--- config.mk ---
export PLATFORM = asap7
export DESIGN_NAME = bus_arbiter
export DESIGN_NICKNAME = d
export VERILOG_FILES = /design/src/rtl/bus_pkg.sv /design/src/rtl/arb_picker.sv /design/src/rtl/bus_arbiter.sv
export SDC_FILE = /design/constraint.sdc
export NUM_CORES = 1
export LEC_CHECK = 0
export BUFFER_PORTS_ARGS = -buffer_cell BUFx3_ASAP7_75t_R
export CAP_MARGIN = 20
export CORE_MARGIN = 1.5
export CORE_UTILIZATION = 35
export CORNER = TC
export DETAILED_ROUTE_END_ITERATION = 12
export GPL_TIMING_DRIVEN = 0
export PLACE_DENSITY = 0.6
export REMOVE_ABC_BUFFERS = 1
export SYNTH_ARGS = -nofsm -noshare
export SYNTH_HDL_FRONTEND = slang
export SYNTH_SLANG_ARGS = --single-unit
--- constraint.sdc ---
# times in ps, capacitances in fF
create_clock -name clk -period 330 [get_ports clk]
set_input_delay 16.5 -clock clk [delete_from_list [all_inputs] [get_ports clk]]
set_output_delay 16.5 -clock clk [all_outputs]
set_load 1 [all_outputs]
--- src/rtl/bus_pkg.sv ---
// Shared types and constants for the bus arbiter slice.
package bus_pkg;

  typedef enum logic [1:0] {
    IDLE    = 2'd0,
    BUSY    = 2'd1,
    RELEASE = 2'd2
  } arb_state_t;

  localparam int DEF_MASTER_COUNT = 2;
  localparam int DEF_SLAVE_COUNT  = 3;
  localparam int DEF_TIMEOUT      = 1024;

  // Index width for a field selecting one of n items; never narrower than 1 bit.
  function automatic int idx_width(input int n);
    return (n > 1) ? $clog2(n) : 1;
  endfunction

endpackage

--- src/rtl/arb_picker.sv ---
// Combinational winner search: scans the valid vector starting at 'start'
// and wrapping around, returning the first valid index found.
module arb_picker #(
  parameter int N = 2,
  parameter int W = 1
) (
  input  logic [N-1:0] valid,
  input  logic [W-1:0] start,
  output logic [W-1:0] winner,
  output logic         any_valid
);

  int idx;

  // Circular first-valid search from the start index.
  always_comb begin
    winner    = '0;
    any_valid = 1'b0;
    idx       = 0;
    for (int i = 0; i < N; i++) begin
      idx = int'(start) + i;
      if (idx >= N) idx = idx - N;
      if (!any_valid && valid[idx]) begin
        any_valid = 1'b1;
        winner    = W'(idx);
      end
    end
  end

endmodule

--- src/rtl/bus_arbiter.sv ---
// Serial bus arbiter: grants one master at a time, routes its tenure to the
// latched target slave, and force-terminates tenures that run TIMEOUT cycles.
// Build option: define ARB_ROUND_ROBIN_EN for round-robin arbitration;
// otherwise the lowest valid master index always wins.
//
// Handshake: a master holds req (with a stable slave_id) until it is granted and
// ends its tenure with a 1-cycle done pulse or by dropping req. Grant appears one
// cycle after req is sampled in IDLE; every tenure is followed by exactly one
// RELEASE cycle with all outputs low.
module bus_arbiter
  import bus_pkg::*;
#(
  parameter  int MASTER_COUNT = DEF_MASTER_COUNT,
  parameter  int SLAVE_COUNT  = DEF_SLAVE_COUNT,
  parameter  int TIMEOUT      = DEF_TIMEOUT,
  localparam int MID_W        = idx_width(MASTER_COUNT),
  localparam int SID_W        = idx_width(SLAVE_COUNT)
) (
  input  logic                      clk,
  input  logic                      rstN,
  input  logic [MASTER_COUNT-1:0]   req,
  input  logic [MASTER_COUNT*SID_W-1:0] slave_id,
  input  logic [MASTER_COUNT-1:0]   done,
  output logic [MASTER_COUNT-1:0]   grant,
  output logic [MID_W-1:0]          grant_id,
  output logic [SLAVE_COUNT-1:0]    slave_sel,
  output logic                      bus_busy,
  output logic                      timeout_err
);

  localparam int               CNT_W     = idx_width(TIMEOUT);
  localparam logic [CNT_W-1:0] CNT_LAST  = CNT_W'(TIMEOUT - 1);
  localparam logic [SID_W:0]   SLAVE_LIM = (SID_W + 1)'(SLAVE_COUNT);

  arb_state_t              state, state_d;
  logic [MASTER_COUNT-1:0] valid, grant_d;
  logic [MID_W-1:0]        start, winner, grant_id_d;
  logic                    any_valid;
  logic [SID_W-1:0]        win_sid;
  logic [SLAVE_COUNT-1:0]  slave_sel_d;
  logic [CNT_W-1:0]        cnt, cnt_d;
  logic                    busy_d, terr_d, owner_end;

  // Requests aimed at a nonexistent slave are never eligible.
  always_comb begin
    valid = '0;
    for (int i = 0; i < MASTER_COUNT; i++) begin
      valid[i] = req[i] && ({1'b0, slave_id[i*SID_W +: SID_W]} < SLAVE_LIM);
    end
  end

  arb_picker #(.N(MASTER_COUNT), .W(MID_W)) u_picker (
    .valid     (valid),
    .start     (start),
    .winner    (winner),
    .any_valid (any_valid)
  );

`ifdef ARB_ROUND_ROBIN_EN
  logic [MID_W-1:0] rr_ptr;
  assign start = rr_ptr;

  // Search origin moves to the master after the one just granted.
  always_ff @(posedge clk) begin
    if (!rstN) begin
      rr_ptr <= '0;
    end else if (state == IDLE && any_valid) begin
      rr_ptr <= (winner == MID_W'(MASTER_COUNT - 1)) ? '0 : winner + MID_W'(1);
    end
  end
`else
  assign start = '0;
`endif

  assign win_sid   = slave_id[int'(winner)*SID_W +: SID_W];
  // Only the current owner can end its tenure; dropping req counts as done.
  assign owner_end = done[grant_id] | ~req[grant_id];

  // State register.
  always_ff @(posedge clk) begin
    if (!rstN) state <= IDLE;
    else       state <= state_d;
  end

  // Next state and next registered outputs; grant/slave_sel only move on transitions.
  always_comb begin
    state_d     = state;
    grant_d     = grant;
    grant_id_d  = grant_id;
    slave_sel_d = slave_sel;
    cnt_d       = cnt;
    busy_d      = bus_busy;
    terr_d      = 1'b0;
    case (state)
      IDLE: begin
        if (any_valid) begin
          state_d             = BUSY;
          grant_d             = '0;
          grant_d[winner]     = 1'b1;
          grant_id_d          = winner;
          slave_sel_d         = '0;
          slave_sel_d[win_sid] = 1'b1;
          cnt_d               = '0;
          busy_d              = 1'b1;
        end
      end
      BUSY: begin
        if (owner_end || cnt == CNT_LAST) begin
          state_d     = RELEASE;
          grant_d     = '0;
          slave_sel_d = '0;
          busy_d      = 1'b0;
          cnt_d       = '0;
          terr_d      = ~owner_end;
        end else begin
          cnt_d = cnt + CNT_W'(1);
        end
      end
      RELEASE: begin
        state_d = IDLE;
      end
      default: begin
        state_d = IDLE;
      end
    endcase
  end

  // Output and tenure-counter registers.
  always_ff @(posedge clk) begin
    if (!rstN) begin
      grant       <= '0;
      grant_id    <= '0;
      slave_sel   <= '0;
      bus_busy    <= 1'b0;
      timeout_err <= 1'b0;
      cnt         <= '0;
    end else begin
      grant       <= grant_d;
      grant_id    <= grant_id_d;
      slave_sel   <= slave_sel_d;
      bus_busy    <= busy_d;
      timeout_err <= terr_d;
      cnt         <= cnt_d;
    end
  end

endmodule

==> flow_summary_export.csv, run 1 <==
group,metric,value,unit
synthesis,synth_commonest_cells,"INVx1 (25), DFFHQNx1 (20), AND2x2 (9)",
routing,routed_via_density,5.82,
routing,via_count,1123,
floorplanning,std_cell_rows,24,
floorplanning,die_w,9.62,um
worst_setup_path,slowest_delay,74,ps
cells_and_area,multi_input_area,8.28,sq um
worst_setup_path,worstPathRequired,382,ps
cells_and_area,nets,156,
synthesis,synth_seq_area_share,38.0,%
place,post-place-ws,45.7,ps
sta,setup_slack,43.9,ps
synthesis,synthCells,125,
worst_setup_path,cp_slowest_cell,"DFFHQNx1",
worst_setup_path,cp.buffers_inverters,0,
worst_setup_path,r2r-end,"cnt[3]",
floorplanning,die-area,92.6,sq um
synthesis,yosys-top-cells-area,"DFFHQNx1 (38%), INVx1 (7.1%), OA211x2 (5.3%), AND2x2 (5.1%), AND3x1 (4.0%)",
place,place_congestion,0.479,
min_path,hold-path-endpoint,"timeout_err",
power,leakage,15.7,nW
cells_and_area,antennaDiodeCount,0,
cells_and_area,fin_area,18.5,sq um
synthesis,ys_warn_count,1,
run_status,outcome,"finished clean",
synthesis,synth_adder_area_share,0,%
worst_setup_path,critical_path_peak_fanout,8,
synthesis,async_flop_share,0,%
sta,rsz0062_at_grt,"false",
floorplanning,core,42.7,sq um
floorplanning,io_pins,18,
clock_tree,cts-htree-levels,1,
clock_tree,cts_buffers,3,
synthesis,synth_ff_type,"DFFHQNx1",
cells_and_area,syn2layout_area_growth,20.2,%
synthesis,avgSynthCellArea,0.123,sq um
worst_setup_path,path_class,"flop to flop",
sta,setup-violations-final,0,
sta,slew_viol_final,0,
global_route,grt-ovfl-total,0,
routing,totalWireLength,289,um
cells_and_area,area.sequential,5.83,sq um
clock_tree,cts_root_buf,"BUFx2",
min_path,hp-class,"input pin to flop",
global_route,grt_pass1_wl,485,um
cells_and_area,drive_gt1_share,37.2,%
routing,drt_iter0_markers,24,
clock_tree,hold_buffers,1,
sta,timing.final.crit_share,86.7,%
worst_setup_path,r2r_cells,5,
worst_setup_path,r2r-start,"cnt[0]",
synthesis,synth_xor_area_share,2.09,%
routing,antenna_left,0,
power,p_total,0.149,mW
place,place_hpwl,232,um
clock_tree,clk_pin_slew,38,ps
worst_setup_path,arrival,338,ps
power,ir_worst_vdd,1.56,mV
sta,fmax,3490,MHz
clock_tree,cts.repair.resized,0,
routing,dr.pass1.iters,2,
global_route,globalRouteTotalUtil,4.14,%
synthesis,yosysMostFrequentCell,"INVx1",
clock_tree,clk_path_buf_depth,2,
run,maxCapViolCount,0,
routing,drc,0,
sta,worst_pin_slew,86.8,ps
floorplanning,die_y,9.62,um
routing,dr_wl_m4,18,um
clock_tree,clock-sinks,20,
worst_setup_path,startpoint_type,"flop",
cells_and_area,nFillCells,248,
sta,finalHoldViolCount,0,
worst_setup_path,rrSetupSlack,44,ps
routing,wl_m3,146,um
worst_setup_path,crit_chain,"OR4x2 -> OR3x1 -> AND3x2 -> AO21x2 -> OA211x2",
place,placed_cell_area,18.1,sq um
synthesis,synth_simple_gate_area_share,26.6,%
place,portBuffers,17,
sta,skew,4.82,ps
min_path,hp-start,"done[0]",
synthesis,synth_comb_area_leader,"simple AND/OR/NAND/NOR gates",
worst_setup_path,crit_path_end_kind,"flop",
routing,highest_layer,"M5",
synthesis,synth_area_leader_cell,"DFFHQNx1",
routing,wire_per_inst,1.50,um
synthesis,ys_ff_latch,20,
clock_tree,insertion_delay,48,ps
sta,slew_headroom,72.9,%
power,power_density,8060,mW/mm^2
routing,drt-m2-wl,111,um
synthesis,syn_area,15.4,sq um
clock_tree,tritoncts,"built",
synthesis,yosysUniqueCellTypes,29,
global_route,grt_start_max_net_pins,15,
clock_tree,cts_setup_buffers,0,
sta,period_minus_slack,286,ps
synthesis,synth_top_cell_area_share,38.0,%
min_path,whs_path_depth,4,
global_route,grt_pass1_vias,1119,
synthesis,synth_compound_area_share,25.3,%
worst_setup_path,cp_top_family,"simple AND/OR/NAND/NOR gates",
sta,setup_tns,0,ps
floorplanning,start_util,36.0,%
tightest hold or removal path, cell delays in order:
cell and delay, ps:
BUFx3 12, INVx1 6, AO32x1 23, AND3x1 18
power by group:
group / internal, mW / switching (mW) / total [mW]
clock: 0.0107 / 0.0236 / 0.0344
combinational: 0.0168 / 0.0181 / 0.0349
sequential: 0.0772 / 0.00222 / 0.0794
flip-flops by register name (all words and copies together) (netlist names):
signal and count:
bus_busy 1, cnt 10, grant 2, grant_id 1
slave_sel 3, state 2, timeout_err 1
worst max path at each step:
stage	startpoint	endpoint	slack (ps)	cells past startpoint
after global placement	cnt[0]	cnt[3]	50	5
final	cnt[0]	cnt[3]	44	5
after global routing	cnt[1]	cnt[3]	36	5
after detailed placement	cnt[0]	cnt[3]	46	5
after CTS	cnt[0]	cnt[3]	44	5
after floorplan	cnt[0]	cnt[3]	68	5
routing by layer:
layer	GRT usage [%]	vias up
M2	7.72	603
M1	-	478
M3	8.70	29
M4	1.77	13
M7	0	-
M6	0	0
M5	1.93	0
layout make-up:
cell class                 instances  area share (%)
sequential                        20            31.6
clock inverter                     1           0.395
multi-input combinational         78            44.9
inverter                          25            5.92
tap                               48            7.58
timing repair buffer              18            8.45
clock buffer                       3            1.18
through the flow:
stage / hold slack (ps) / cells / utilization [%]
4_1_cts: 8.74 / 193 / 43.2
3_5_place_dp: 52.3 / 188 / 42.4
2_1_floorplan: 19.6 / 123 / -
3_3_place_gp: 52.3 / 188 / 42.4
5_1_grt: 8.96 / 193 / 43.2
6_report: 9.92 / 193 / 43.2
cell families after synthesis:
| logic type | Yosys count |
|---|---|
| XOR/XNOR | 2 |
| flip-flops | 20 |
| AND/OR/NAND/NOR | 44 |
| AO/OA/AOI/OAI | 32 |
| buffers and inverters | 27 |
cells in the final DEF (no fill, tap or decap), drive strengths merged:
cell    synthesis  layout
NOR2            3       3
OR2             2       2
OAI21           2       2
OR5             1       1
OA21            4       4
AOI21           2       2
AND4            6       6
OA211           7       7
AO22            3       3
NAND2           4       4
AND3            8       8
OA22            2       2
AO32            2       2
INV            25      26
DFFHQN         20      20
OR3             7       7
XNOR2           2       2
OAI22           1       1
AOI221          1       1
AO21            6       6
AO31            1       1
AND2            9       9
AOI22           1       1
OR4             4       4
BUF             2      21
(Power assumes the default switching activity.)
==> inputs of run 2 (changes only) <==
==> constraint.sdc (replaced) <==
# times in ps, capacitances in fF
create_clock -name clk -period 330 [get_ports clk]
set_input_delay 49.5 -clock clk [delete_from_list [all_inputs] [get_ports clk]]
set_output_delay 49.5 -clock clk [all_outputs]
set_load 1 [all_outputs]
==> run 2 against run 1 <==
Register-to-register slack about the same; critical path depth unchanged; clock skew down 0.087 ps; via count up 0.80%; global-route usage unchanged; die area unchanged; sequential share of layout area up 0.13 points; sequential power about the same; final cell count down 0.52%; critical endpoint unchanged; highest routed layer unchanged.
==> flow_summary_export.csv, run 2 (synthesis gave the netlist of run 1 again) <==
group,metric,value,unit
clock_tree,cts.repair.resized,0,
sta,slew_viol_final,0,
sta,setup-violations-final,0,
power,power_density,8080,mW/mm^2
cells_and_area,fin_util,43.1,%
routing,totalWireLength,289,um
sta,period_minus_slack,286,ps
cells_and_area,drive_gt1_share,36.8,%
power,sw_frac_of_total,29.6,%
floorplanning,die-area,92.6,sq um
run,maxCapViolCount,0,
place,place_congestion,0.479,
global_route,grt_pass1_wl,485,um
sta,rsz0062_at_grt,"false",
clock_tree,cts_buffers,3,
cells_and_area,top_regs,"cnt x10, slave_sel x3",
place,portBuffers,17,
clock_tree,cts_setup_buffers,0,
power,power_frac_clock,23.1,%
floorplanning,io_pins,18,
sta,timing.final.crit_share,86.8,%
global_route,grt-ovfl-total,0,
clock_tree,cts-htree-levels,1,
cells_and_area,regMostFlops,"cnt",
worst_setup_path,crit_path_end_kind,"flop",
floorplanning,std_cell_rows,24,
cells_and_area,largest_register_ffs,10,
routing,routed_via_density,5.90,
cells_and_area,nets,155,
run_status,outcome,"finished clean",
sta,setup_tns,0,ps
floorplanning,core,42.7,sq um
routing,wire_per_inst,1.51,um
global_route,globalRouteTotalUtil,4.14,%
worst_setup_path,worstPathRequired,382,ps
sta,skew,4.73,ps
worst_setup_path,arrival,338,ps
routing,drc,0,
floorplanning,die_w,9.62,um
floorplanning,die_y,9.62,um
cells_and_area,final_common_cell,"INVx1",
cells_and_area,antennaDiodeCount,0,
worst_setup_path,startpoint_type,"flop",
worst_setup_path,path_class,"flop to flop",
power,internal_power,0.105,mW
min_path,hp-class,"input pin to flop",
clock_tree,hold_buffers,0,
power,power_frac_comb,23.4,%
power,p_total,0.149,mW
power,ir_worst_vdd,1.56,mV
place,place_hpwl,232,um
routing,antenna_left,0,
power,p_switching,0.0439,mW
power,seqPwrFrac,53.5,%
clock_tree,clk_pin_slew,38,ps
cells_and_area,layout_common_cells,"INVx1 (25), DFFHQNx1 (20), BUFx3 (17)",
clock_tree,tritoncts,"built",
sta,fmax,3490,MHz
floorplanning,start_util,36.0,%
global_route,grt_pass1_vias,1119,
routing,via_count,1132,
sta,finalHoldViolCount,0,
clock_tree,insertion_delay,48,ps
worst_setup_path,critical_path_peak_fanout,8,
power,leakage,15.6,nW
clock_tree,cts_root_buf,"BUFx2",
global_route,grt_start_max_net_pins,15,
sta,worst_pin_slew,86.3,ps
routing,drt_iter0_markers,24,
sta,slew_headroom,73.0,%
clock_tree,clock-sinks,20,
clock_tree,clk_path_buf_depth,2,
cells_and_area,syn2layout_area_growth,19.8,%
routing,dr.pass1.iters,2,
## run 2: cell type report
cell class              count  area, sq um
inverters                  25         1.09
multi-input cells          78         8.28
well taps                  48         1.40
clock buffers               3        0.219
fillers                   249         24.3
repair buffers             17         1.49
clock inverters             1       0.0729
flip-flops and latches     20         5.83
## run 2: power by group through the flow
| stage | Combinational (mW) | Clock, mW | Sequential (mW) |
|---|---|---|---|
| CTS | 0.0352 | 0.0354 | 0.0794 |
| floorplan | 0.0234 | 0 | 0.0825 |
| detailed placement | 0.0351 | 0 | 0.0827 |
| global route | 0.0367 | 0.0369 | 0.0797 |
| global placement | 0.0348 | 0 | 0.0827 |
| finish | 0.0347 | 0.0344 | 0.0794 |
## run 2: path summary, 6_finish.rpt
path / start / endpoint / slack [ps] / cells after the start
hold reg to reg: bus_busy / bus_busy / 51 / 1
hold / removal: rstN / cnt[1] / 26 / 2
setup / recovery: cnt[0] / cnt[3] / 44 / 5
setup reg to reg: cnt[0] / cnt[3] / 44 / 5
## run 2: per-layer routing
metal  up-vias  track usage, %  wire length [um]
M5           0            1.93                14
M7           -               0                 0
M4          13            1.77                17
M6           0               0                 0
M3          27            8.70               147
M1         476               -                 -
M2         616            7.72               111
## run 2: stage by stage
stage	setup WS, ps	area [sq um]	hold slack (ps)	instances
after floorplan	68.3	15.2	50.6	123
final	43.7	18.4	26.2	192
after global placement	49.6	18.1	52.3	188
after global routing	35.5	18.4	24.5	192
after detailed placement	45.7	18.1	52.3	188
after CTS	44.4	18.4	25.1	192
## run 2: critical path: stages (launching register included)
cell,delay [ps]
DFFHQNx1,74
OR4x2,62
OR3x1,43
AND3x2,30
AO21x2,39
OA211x2,41
